## src/rtl/booth_pkg.sv

```systemverilog
// Shared definitions for the Booth MAC and its operand feeder: default operand width,
// sequencer state encoding and the packed FIFO entry width.
package booth_pkg;

    localparam int unsigned DEFAULT_OPERAND_WIDTH = 16;

    typedef enum logic {
        ST_IDLE = 1'b0,
        ST_RUN  = 1'b1
    } booth_state_e;

    // One FIFO entry packs {a, b, last}
    function automatic int unsigned entry_width(input int unsigned op_w);
        return 2 * op_w + 1;
    endfunction

endpackage

```

## src/rtl/booth_operand_fifo.sv

```systemverilog
// Synchronous FIFO holding operand pairs; exposes the head and the entry behind it
// so the sequencer can reload on the same edge it retires the head.
module booth_operand_fifo #(
    parameter int unsigned WIDTH = 33,
    parameter int unsigned DEPTH = 4
) (
    input  logic                     clk,
    input  logic                     rst_n,
    input  logic                     push,
    input  logic [WIDTH-1:0]         wdata,
    input  logic                     pop,
    output logic [WIDTH-1:0]         head,
    output logic [WIDTH-1:0]         head_next,
    output logic                     full,
    output logic                     empty,
    output logic [$clog2(DEPTH):0]   count
);

    localparam int unsigned AW = $clog2(DEPTH);
    localparam int unsigned PW = AW + 1;

    logic [PW-1:0]    wr_ptr_q, wr_ptr_d;
    logic [PW-1:0]    rd_ptr_q, rd_ptr_d;
    logic [WIDTH-1:0] mem_q [DEPTH];
    logic [AW-1:0]    next_idx;
    logic             do_push, do_pop;

    // Extra pointer bit distinguishes full from empty
    assign count     = wr_ptr_q - rd_ptr_q;
    assign full      = (count == PW'(DEPTH));
    assign empty     = (wr_ptr_q == rd_ptr_q);
    assign do_push   = push && !full;
    assign do_pop    = pop && !empty;
    assign next_idx  = rd_ptr_q[AW-1:0] + AW'(1);
    assign head      = mem_q[rd_ptr_q[AW-1:0]];
    assign head_next = mem_q[next_idx];

    always_comb begin
        wr_ptr_d = wr_ptr_q + PW'(do_push);
        rd_ptr_d = rd_ptr_q + PW'(do_pop);
    end

    always_ff @(posedge clk or negedge rst_n) begin
        if (!rst_n) begin
            wr_ptr_q <= '0;
            rd_ptr_q <= '0;
        end else begin
            wr_ptr_q <= wr_ptr_d;
            rd_ptr_q <= rd_ptr_d;
        end
    end

    always_ff @(posedge clk) begin
        if (do_push) begin
            mem_q[wr_ptr_q[AW-1:0]] <= wdata;
        end
    end

endmodule

```

## src/rtl/booth_operand_feeder.sv

```systemverilog
// Operand sequencer for the sequential Booth MAC: buffers signed pairs and issues them one
// transaction at a time. Optional zero-operand skipping via BOOTH_FEED_ZERO_SKIP_EN.
module booth_operand_feeder
    import booth_pkg::*;
#(
    parameter int unsigned OPERAND_WIDTH = DEFAULT_OPERAND_WIDTH,
    parameter int unsigned FIFO_DEPTH    = 4,
    parameter int unsigned CNT_WIDTH     = 8
) (
    input  logic                     clk,
    input  logic                     rst_n,
    input  logic                     in_valid,
    output logic                     in_ready,
    input  logic [OPERAND_WIDTH-1:0] in_a,
    input  logic [OPERAND_WIDTH-1:0] in_b,
    input  logic                     in_last,
    output logic                     mul_en,
    output logic [OPERAND_WIDTH-1:0] mul_a,
    output logic [OPERAND_WIDTH-1:0] mul_b,
    input  logic                     mul_ready,
    output logic                     busy,
    output logic                     done,
    output logic [CNT_WIDTH-1:0]     retired_cnt
);

    localparam int unsigned EW = entry_width(OPERAND_WIDTH);
    localparam int unsigned PW = $clog2(FIFO_DEPTH) + 1;

    booth_state_e             state_q, state_d;
    logic [OPERAND_WIDTH-1:0] mul_a_q, mul_a_d;
    logic [OPERAND_WIDTH-1:0] mul_b_q, mul_b_d;
    logic                     last_q, last_d;
    logic                     done_q, done_d;
    logic [CNT_WIDTH-1:0]     cnt_q, cnt_d;

    logic                     fifo_push, fifo_pop, fifo_full, fifo_empty;
    logic [EW-1:0]            head, head_next;
    logic [PW-1:0]            fifo_count;
    logic [OPERAND_WIDTH-1:0] head_a, head_b, next_a, next_b;
    logic                     head_last, next_last;
    logic                     head_skip, next_skip;

    assign fifo_push = in_valid && !fifo_full;
    assign {head_a, head_b, head_last} = head;
    assign {next_a, next_b, next_last} = head_next;

    booth_operand_fifo #(
        .WIDTH (EW),
        .DEPTH (FIFO_DEPTH)
    ) u_fifo (
        .clk       (clk),
        .rst_n     (rst_n),
        .push      (fifo_push),
        .wdata     ({in_a, in_b, in_last}),
        .pop       (fifo_pop),
        .head      (head),
        .head_next (head_next),
        .full      (fifo_full),
        .empty     (fifo_empty),
        .count     (fifo_count)
    );

`ifdef BOOTH_FEED_ZERO_SKIP_EN
    assign head_skip = (head_a == '0) || (head_b == '0);
    assign next_skip = (next_a == '0) || (next_b == '0);
`else
    assign head_skip = 1'b0;
    assign next_skip = 1'b0;
`endif

    // Sequencer: head stays in the FIFO while in flight and is popped on mul_ready
    always_comb begin
        state_d  = state_q;
        mul_a_d  = mul_a_q;
        mul_b_d  = mul_b_q;
        last_d   = last_q;
        done_d   = 1'b0;
        cnt_d    = cnt_q;
        fifo_pop = 1'b0;
        case (state_q)
            ST_IDLE: begin
                if (!fifo_empty) begin
                    if (head_skip) begin
                        fifo_pop = 1'b1;
                        cnt_d    = cnt_q + CNT_WIDTH'(1);
                        done_d   = head_last;
                    end else begin
                        mul_a_d = head_a;
                        mul_b_d = head_b;
                        last_d  = head_last;
                        state_d = ST_RUN;
                    end
                end
            end
            ST_RUN: begin
                if (mul_ready) begin
                    fifo_pop = 1'b1;
                    cnt_d    = cnt_q + CNT_WIDTH'(1);
                    done_d   = last_q;
                    // A zero-operand successor is left for IDLE to drop
                    if ((fifo_count > PW'(1)) && !next_skip) begin
                        mul_a_d = next_a;
                        mul_b_d = next_b;
                        last_d  = next_last;
                    end else begin
                        state_d = ST_IDLE;
                    end
                end
            end
            default: state_d = ST_IDLE;
        endcase
    end

    always_ff @(posedge clk or negedge rst_n) begin
        if (!rst_n) begin
            state_q <= ST_IDLE;
            mul_a_q <= '0;
            mul_b_q <= '0;
            last_q  <= 1'b0;
            done_q  <= 1'b0;
            cnt_q   <= '0;
        end else begin
            state_q <= state_d;
            mul_a_q <= mul_a_d;
            mul_b_q <= mul_b_d;
            last_q  <= last_d;
            done_q  <= done_d;
            cnt_q   <= cnt_d;
        end
    end

    assign in_ready    = !fifo_full;
    assign mul_en      = (state_q == ST_RUN);
    assign mul_a       = mul_a_q;
    assign mul_b       = mul_b_q;
    assign busy        = (state_q == ST_RUN) || !fifo_empty;
    assign done        = done_q;
    assign retired_cnt = cnt_q;

endmodule

```

## config.mk

```make
export PLATFORM = ihp-sg13g2
export DESIGN_NAME = booth_operand_feeder
export DESIGN_NICKNAME = d
export VERILOG_FILES = /design/src/rtl/booth_pkg.sv /design/src/rtl/booth_operand_fifo.sv /design/src/rtl/booth_operand_feeder.sv
export SDC_FILE = /design/constraint.sdc
export NUM_CORES = 1
export LEC_CHECK = 0
export BUFFER_PORTS_ARGS = -buffer_cell sg13g2_buf_2
export CAP_MARGIN = 20
export CORE_MARGIN = 24
export CORE_UTILIZATION = 35
export DETAILED_ROUTE_END_ITERATION = 10
export PLACE_DENSITY_LB_ADDON = 0.3
export SETUP_SLACK_MARGIN = 0.3
export SLEW_MARGIN = 20
export SYNTH_ARGS = -nofsm -noshare
export SYNTH_HDL_FRONTEND = slang
export SYNTH_HIERARCHICAL = 1
export SYNTH_SLANG_ARGS = --single-unit
```

## constraint.sdc

```tcl
create_clock -name clk -period 1.7 [get_ports clk]
set_clock_uncertainty 0.2 [all_clocks]
set_input_delay 0.34 -clock clk [delete_from_list [all_inputs] [get_ports clk]]
set_output_delay 0.34 -clock clk [all_outputs]
set_load 0.005 [all_outputs]
```

# Word-level counts from Yosys, hierarchy flattened
# Memories as Yosys holds them, arrays and structs flattened.
# Cells that the tools add are included.
op_classes:
  bitwise: 1
  n_eq_ne: 5
  magnitude_cmp: 1
  add_sub_neg: 5
  reduce_logical: 8
  muxes: 24
ops:
  columns: ["operator", "count"]
  rows:
  - ["$mux 16", 6]
  - ["$pmux 16 s2", 2]
  - ["$mux 8", 2]
  - ["$mux 1", 10]
  - ["$add 8x1->8 const B", 1]
  - ["$pmux 1 s2", 4]
  - ["$add 3x1->3", 2]
  - ["$ne 2x2->1 const B", 2]
  - ["$eq 3x3->1", 1]
  - ["$eq 3x3->1 const B", 1]
  - ["$gt 3x1->1 const B", 1]
  - ["$logic_and 1x1->1", 3]
  - ["$reduce_and 3->1", 1]
  - ["$sub 3x3->3", 1]
  - ["$add 2x1->2 const B", 1]
  - ["$logic_not 1->1", 2]
  - ["$ne 2x1->1 const B", 1]
  - ["$reduce_and 2->1", 1]
  - ["$logic_or 1x1->1", 1]
  - ["$not 1->1", 1]
totals:
  mem_bits_rw: 132
  in_bits: 37
  n_memories: 1
  register_bits: 49
  output_inout_bits: 44
memory_table:
  columns: ["memory", "words", "width", "rd", "rd_ports_with_merged_regs", "wr", "line", "rtl"]
  rows:
  - ["u_fifo.mem_q", 4, 33, 2, 0, 1, "booth_operand_fifo.sv:24", "logic [WIDTH-1:0] mem_q [DEPTH];"]

# Longest topological paths before layout
# Gate-level depths: netlist (run 1).
logic_depth:
  depth_word: 7
  depth_mapped: 11
  mapped_depth_nobuf: 8

# Hierarchy
# The synthesis (run 1) kept the hierarchy.
by_module_without_submodules:
  columns: ["mod", "cells_per_inst", "area_each_um2", "instances"]
  rows:
  - ["booth_operand_fifo", 408, 12508.5, 1]
  - ["booth_operand_feeder", 146, 3744.9, 1]

# Worst setup path before layout (run 1)
# OpenSTA, ideal clock, no wires.
synth_path:
  path_type: "register to register"
  start: "reg u_fifo.rd_ptr_q[1]"
  end: "mem u_fifo.mem_q[0][0]"
  stages_incl_launch_ff: 12
  arrival_time_ps: 1315
  path_slack_ps: 63
  setup_time_ps: 122
  cell_sequence: "dfrbpq_1 -> buf_8 -> xnor2_1 -> nand3_1 -> inv_1 -> nor2b_1 -> nor2b_1 -> nand2_1 -> a21oi_1 -> buf_1 -> buf_2 -> mux2_1"
synth_between:
  elab_chain_cells: 7
synth_rtl:
  columns: ["element", "line", "rtl"]
  rows:
  - ["start, declared", "booth_operand_fifo.sv:23", "logic [PW-1:0] rd_ptr_q, rd_ptr_d;"]
  - ["start signal, assigned", "booth_operand_fifo.sv:49", "rd_ptr_q <= rd_ptr_d;"]
  - ["$sub 3x3->3", "booth_operand_fifo.sv:29", "assign count = wr_ptr_q - rd_ptr_q;"]
  - ["$eq 3x3->1", "booth_operand_fifo.sv:30", "assign full = (count == PW'(DEPTH));"]
  - ["net fifo_full", "booth_operand_feeder.sv:36", "logic fifo_push, fifo_pop, fifo_full, fifo_empty;"]
  - ["$logic_not 1->1", "booth_operand_feeder.sv:43", "assign fifo_push = in_valid && !fifo_full;"]
  - ["$logic_and 1x1->1", "booth_operand_feeder.sv:43", null]
  - ["net fifo_push", "booth_operand_feeder.sv:36", null]
  - ["$logic_and 1x1->1", "booth_operand_fifo.sv:32", "assign do_push = push && !full;"]
  - ["$mux 1", "booth_operand_fifo.sv:54", "if (do_push) begin"]
  - ["$mux 1 (not written as such)", "booth_operand_fifo.sv:55", "mem_q[wr_ptr_q[AW-1:0]] <= wdata;"]
  - ["end, declared", "booth_operand_fifo.sv:24", null]
# The timed path passes the listed nets, and every way through them passes these cells.

# Worst setup path in the final report (run 1)
layout_path:
  start: "reg u_fifo.rd_ptr_q[1]"
  end: "out busy"
layout_between:
  elab_chain_cells: 3
layout_rtl:
  columns: ["element", "line", "rtl"]
  rows:
  - ["$eq 3x3->1", "booth_operand_fifo.sv:31", "assign empty = (wr_ptr_q == rd_ptr_q);"]
  - ["net fifo_empty", "booth_operand_feeder.sv:36", null]
  - ["$logic_not 1->1", "booth_operand_feeder.sv:136", "assign busy = (state_q == ST_RUN) || !fifo_empty;"]
  - ["$logic_or 1x1->1", "booth_operand_feeder.sv:136", null]
  - ["end, declared", "booth_operand_feeder.sv:21", "output logic busy,"]
# The timed path passes the listed nets, and every way through them passes these cells.

==> impl_metrics.yaml, run 1 <==
power:
  power.switching_uw: 5160
  clockPowerShare: 0.182
  internal-power_uw: 17900
  power_leakage_uw: 1.70
  p_sw_frac: 0.224
  seqPwrFrac: 0.428
  p_comb_frac: 0.391
  power_uw: 23100
  peakVddDrop_uv: 9600
  power.density_nw_per_um2: 1070
worst_setup_path:
  crit_path_cell_trace: "xnor2_1, nand3_1, inv_1, nor2b_2, inv_2, buf_2"
  critical_path.max_stage_delay_ps: 200
  cp_top_family: "simple AND/OR/NAND/NOR gates"
  crit_fanout: 2
  worstPathRequired_ps: 1160
  cp_num_buf_inv: 3
  cp-start-kind: "flop"
  cp-end-kind: "output port"
  rrSetupSlack_ps: 60
  slowest_stage: "dfrbpq_2"
  worstSetupPathType: "flop to output port"
  crit_arrival_ps: 1130
final_layout:
  nNetsFinal: 956
  nFillCells: 2446
  finish.instance_area_sq_um: 21600
  diodes: 0
  syn2layout_area_growth_pct: 33.0
  layout-drive-gt1-share: 0.238
detailed_routing:
  postRouteAntennaNets: 0
  drt_iter0_drc: 135
  finalWirelength_mm: 28.6
  vias_per_cell: 5.79
  dr.pass1.iters: 4
  drc: 0
  vias: 5375
  avgRoutedWirePerCell_microns: 30.8
floorplan:
  die_w_microns: 263
  die_area_sq_um: 69400
  start_util: 0.357
  pin_count: 81
  coreArea_sq_um: 45500
  tapcell.inserted: 0
  placementRows: 56
  fp.dieH_microns: 263
timing:
  relSlewSlack: 0.890
  maxSlewViolCount: 0
  rsz0062_at_grt: "yes"
  fmax_mhz: 598
  hold_violations: 0
  drv_fanout: 1
  worst_slew_pin_slew_ps: 276
  fin_crit_ps: 1670
  period_share: 0.983
  setup_viol_count_final: 0
cts:
  root_buffer: "buf_8"
  h-tree-depth: 5
  cts_sinks: 181
  path_clk_slew_ps: 30
  cts_tree: "done"
  numCtsBuffers: 49
  clock_latency_ps: 380
  clock_path_buffers: 3
outcome:
  outcome: "complete, but fails checks"
  violations: "max-fanout violations"
place:
  routabilityCongestion: 0.500
  dp_hpwl_mm: 20.4
  placed_cell_area_sq_um: 18000
  io_buffers: 80
synthesis:
  yosysWarnings: 4
  synthesis.area_sq_um: 16200
  syn_inst: 553
  syn_area_per_cell_sq_um: 29.4
global_route:
  overflow: 0
  antenna_found_initial: 0
  grt_pass1_vias: 6089
  grt_usage: 0.0554
  grt_start_max_net_pins: 17
  grt_pass1_wl_mm: 44.0
min_path:
  hold_path_class: "flop to flop"
flow_run:
  maxCapViolCount: 0
## worst paths after layout
kind	startpoint	end	cells after the start
setup / recovery	u_fifo/rd_ptr_q[1]	busy	6
hold / removal	retired_cnt[7]	retired_cnt[7]	1
setup reg to reg	u_fifo/rd_ptr_q[1]	u_fifo/mem_q[0][32]	11
hold reg to reg	retired_cnt[7]	retired_cnt[7]	1
max in group asynchronous	rst_n	mul_b[15]	4
min in group asynchronous	rst_n	done	2
## cells in the final DEF, fill, tap and decap left out, types with 3 or more instances in the layout
cell type      count
xnor2_1           12
mux4_1            66
dlygate4sd3_1     35
inv_2              3
xor2_1             7
buf_2             98
inv_1             14
dfrbpq_1         174
nand2_1            7
tiehi            132
nor2_1             3
mux2_1           198
buf_8             58
buf_4              6
buf_16            37
nand4_1            3
nand3_1            6
dfrbpq_2           7
nand2b_1           3
buf_1             40
and2_1             3
a21oi_2            4
nor2b_2            3
## state kept, by name (all words and copies together) (netlist names)
signal,cells
u_fifo/rd_ptr_q,3
retired_cnt,8
mul_b,16
u_fifo/mem_q,132
u_fifo/wr_ptr_q,3
mul_a,16
done,1
last_q,1
mul_en,1
## power by group through the flow
stage / Sequential [uW] / Combinational (uW) / Clock [uW]
finish: 9860 / 9000 / 4190
global route: 10100 / 9640 / 4450
detailed placement: 9930 / 7550 / 0
floorplan: 9580 / 6580 / 0
CTS: 9890 / 8840 / 4250
global placement: 9920 / 7450 / 0
## stage by stage
stage / setup slack (ps) / cells / setup TNS (ps) / util / hold slack (ps)
after CTS: 47.2 / 917 / 0 / 0.468 / 78.9
after floorplan: 234 / 684 / 0 / - / 54.1
after global routing: -74.8 / 928 / -2840 / 0.475 / 94.9
after detailed placement: -16.7 / 793 / -67.1 / 0.396 / 71.8
after global placement: -1.95 / 793 / -3.52 / 0.396 / 67.5
final: 29.0 / 928 / 0 / 0.475 / 75.3
## what timing repair did
item	4_1_cts	5_1_grt
setup buffers	29	11
hold endpoints to repair	137	0
setup endpoints to repair	170	172
gates cloned	0	0
pin swaps	8	6
hold buffers	35	0
gates resized for setup	111	15
## routing by layer
metal   part of all wire  routed length [microns]  up-vias  track usage
Metal5                 0                        0        -            0
Metal4            0.0083                      238        0            0
Metal3              0.46                    13200       28       0.0933
Metal2              0.53                    15200     2429        0.132
Metal1                 -                        -     2918            -
## layout make-up
| type | count | area [sq um] | share of cell area |
|---|---|---|---|
| sequential | 181 | 8880 | 0.411 |
| inverter | 7 | 49.0 | 0.00227 |
| clock buffer | 49 | 1500 | 0.0696 |
| clock inverter | 11 | 59.9 | 0.00277 |
| tie | 132 | 958 | 0.0443 |
| multi-input combinational | 323 | 6780 | 0.314 |
| timing repair buffer | 225 | 3380 | 0.156 |
No activity file was read; power rests on OpenSTA's default activity.
==> run 2, diff against run 1 <==
--- a/config.mk
+++ b/config.mk
@@ -5,6 +5,7 @@
 export SDC_FILE = /design/constraint.sdc
 export NUM_CORES = 1
 export LEC_CHECK = 0
+export ABC_AREA = 1
 export BUFFER_PORTS_ARGS = -buffer_cell sg13g2_buf_2
 export CAP_MARGIN = 20
 export CORE_MARGIN = 24
==> run 2 against run 1 <==
The run ends with max-fanout violations, negative setup slack unresolved; area after synthesis up 17%; die area rose by 14%; critical path type is now flop to flop; power grew 15%; non-clock buffer count increased by 123; worst setup slack got worse by 210 ps; critical path depth increased by 11; first-iteration DRC count grew to 3.5 times the previous value; sequential power decreased by 0.8%; sequential share of layout area is 6.9 points lower; highest routed layer unchanged; register-to-register slack lost 240 ps.
==> impl_metrics.yaml, run 2 <==
outcome:
  outcome: "complete, but fails checks"
  violations: "max-fanout violations, negative setup slack"
cts:
  cts_sinks: 181
  h-tree-depth: 5
  path_clk_slew_ps: 30
  numCtsBuffers: 49
  clock_latency_ps: 380
  cts_tree: "done"
  root_buffer: "buf_8"
  clock_path_buffers: 3
floorplan:
  tapcell.inserted: 0
  fp.dieH_microns: 281
  die_w_microns: 281
  start_util: 0.354
  placementRows: 61
  coreArea_sq_um: 53800
  die_area_sq_um: 79200
  pin_count: 81
synthesis:
  yosysMostFrequentCell: "nand2_2"
  syn_inst: 1256
  synth_seq_area_share: 0.465
  synth_area_leaders: "dfrbpq_1 47%, nand2_2 14%, nand2_1 6.7%"
  ys_types: 26
  synth_seq_cells: 181
  synth_top_cell_area_share: 0.465
  yosysWarnings: 4
  synthFlopType: "dfrbpq_1"
  synthesis.area_sq_um: 19100
  yosys.area.top_type: "dfrbpq_1"
  syn_area_per_cell_sq_um: 15.2
  synth_commonest_cells: "244 x nand2_2, 181 x dfrbpq_1, 176 x nand2_1, 131 x o21ai_1, 103 x nand3_1"
global_route:
  overflow: 0
  grt_start_max_net_pins: 17
  grt_usage: 0.0705
  grt_pass1_wl_mm: 66.0
  antenna_found_initial: 0
  grt_pass1_vias: 9668
flow_run:
  maxCapViolCount: 0
detailed_routing:
  postRouteAntennaNets: 0
  dr.pass1.iters: 5
  finalWirelength_mm: 42.7
  wl_metal2_mm: 22.3
  dr_wl_metal3_mm: 19.2
  vias_per_cell: 5.53
  vias: 9408
  avgRoutedWirePerCell_microns: 25.1
  metal4_length_mm: 1.20
  drt_iter0_drc: 472
  drc: 0
timing:
  fmax_mhz: 532
  holdWs_ps: 80.0
  hold_violations: 0
  maxSlewViolCount: 0
  fin_crit_ps: 1880
  relSlewSlack: 0.885
  layout_setup_ws_ps: -178
  rsz0062_at_grt: "yes"
  drv_fanout: 1
  worst_slew_pin_slew_ps: 288
  setup_viol_count_final: 170
  final.setup.tns_ps: -18900
  period_share: 1.10
worst_setup_path:
  slowest_stage: "dfrbpq_2"
  worstPathRequired_ps: 1760
  regToRegStartpoint: "u_fifo/wr_ptr_q[1]"
  crit_arrival_ps: 1940
  cp_num_buf_inv: 8
  crit_path_frequent_cell: "nand2_2"
  rrSetupSlack_ps: -180
  r2r_end: "u_fifo/mem_q[0][1]"
  cp-end-kind: "flop"
  cp-start-kind: "flop"
  crit_path_cell_trace: "inv_8, nor2_2, inv_2, o21ai_1, nand2_2, nand3_1, inv_2, buf_2, nor2b_2, buf_2, nor2b_2, nand2_2, buf_8, buf_8, buf_16, nand2_2, nand2_2"
  worst-path-stages: 17
  worstSetupPathType: "flop to flop"
  critical_path.max_stage_delay_ps: 230
  worstSetupEndpoint: "u_fifo/mem_q[0][1]"
  crit_fanout: 4
  reg2regPathDepth: 17
  crit_path_start: "u_fifo/wr_ptr_q[1]"
  cp_top_family: "simple AND/OR/NAND/NOR gates"
place:
  routabilityCongestion: 0.499
  io_buffers: 80
  dp_hpwl_mm: 31.2
  dp.cells: 1549
final_layout:
  fin_cells: 1702
  syn2layout_area_growth_pct: 36.0
  nFillCells: 3142
  nNetsFinal: 1729
  seq_area_sq_um: 8870
  layout_commonest_cell: "nand2_2"
  multi_input_area_sq_um: 8910
  layout-drive-gt1-share: 0.347
  postLayoutCoreUtil: 0.482
  largest_register_ffs: 132
  diodes: 0
  final_cell_mix: "284 x nand2_2, 178 x dfrbpq_1, 136 x nand2_1, 132 x tiehi, 131 x o21ai_1"
power:
  peakVddDrop_uv: 35700
  power_leakage_uw: 1.96
  power_uw: 26400
  power.density_nw_per_um2: 1020
min_path:
  hold_path_class: "flop to flop"
## run 2: metal layers
| metal | track usage | part of all wire |
|---|---|---|
| Metal5 | 0 | 0 |
| Metal4 | 0.00118 | 0.028 |
| Metal3 | 0.115 | 0.45 |
| Metal2 | 0.171 | 0.52 |
## run 2: how the worst min path moves through the flow
stage,from,to,cells after the start
after floorplan,last_q,done,2
after global placement,last_q,done,2
after detailed placement,last_q,done,2
after CTS,last_q,done,2
after global routing,last_q,done,2
final,last_q,done,2
## run 2: cells by family (layout without fill, tap and decap cells)
kind of cell / Yosys count / after routing / synth area share
other cells: 1 / 132 / 0.000381
xor+xnor: 11 / 11 / 0.00838
compound gates: 235 / 235 / 0.115
buf+inv: 144 / 459 / 0.0843
simple gates: 684 / 684 / 0.327
flops: 181 / 181 / 0.465
## run 2: final cells by class
cell class,count,share of cell area
sequential,181,0.342
clock inverter,11,0.00231
inverter,50,0.0121
timing repair buffer,348,0.205
multi-input combinational,930,0.344
tie,132,0.0369
clock buffer,50,0.0583
## run 2: power breakdown
group          internal [uW]  switching (uW)
Clock                   2820            1450
Sequential              8660            1120
Combinational           6590            5770
## run 2: metrics by stage
stage	setup WS, ps	cell area, sq um
after global placement	-241	21200
after detailed placement	-247	21200
after global routing	-280	25900
after CTS	-109	25300
after floorplan	165	20100
final	-178	25900
## run 2: what timing repair did
action                                 in CTS  in global routing
endpoints found under the hold margin     135                  0
pin swaps                                  41                 35
resized for setup                         182                 65
setup endpoints to repair                 170                173
hold buffers                               35                  0
setup buffers                              43                 14
## run 2: tightest hold or removal path: cells and delay by family (launching register included)
family,cells,cell delay (ps)
flops,1,180
buf+inv,1,30
simple gates,1,30
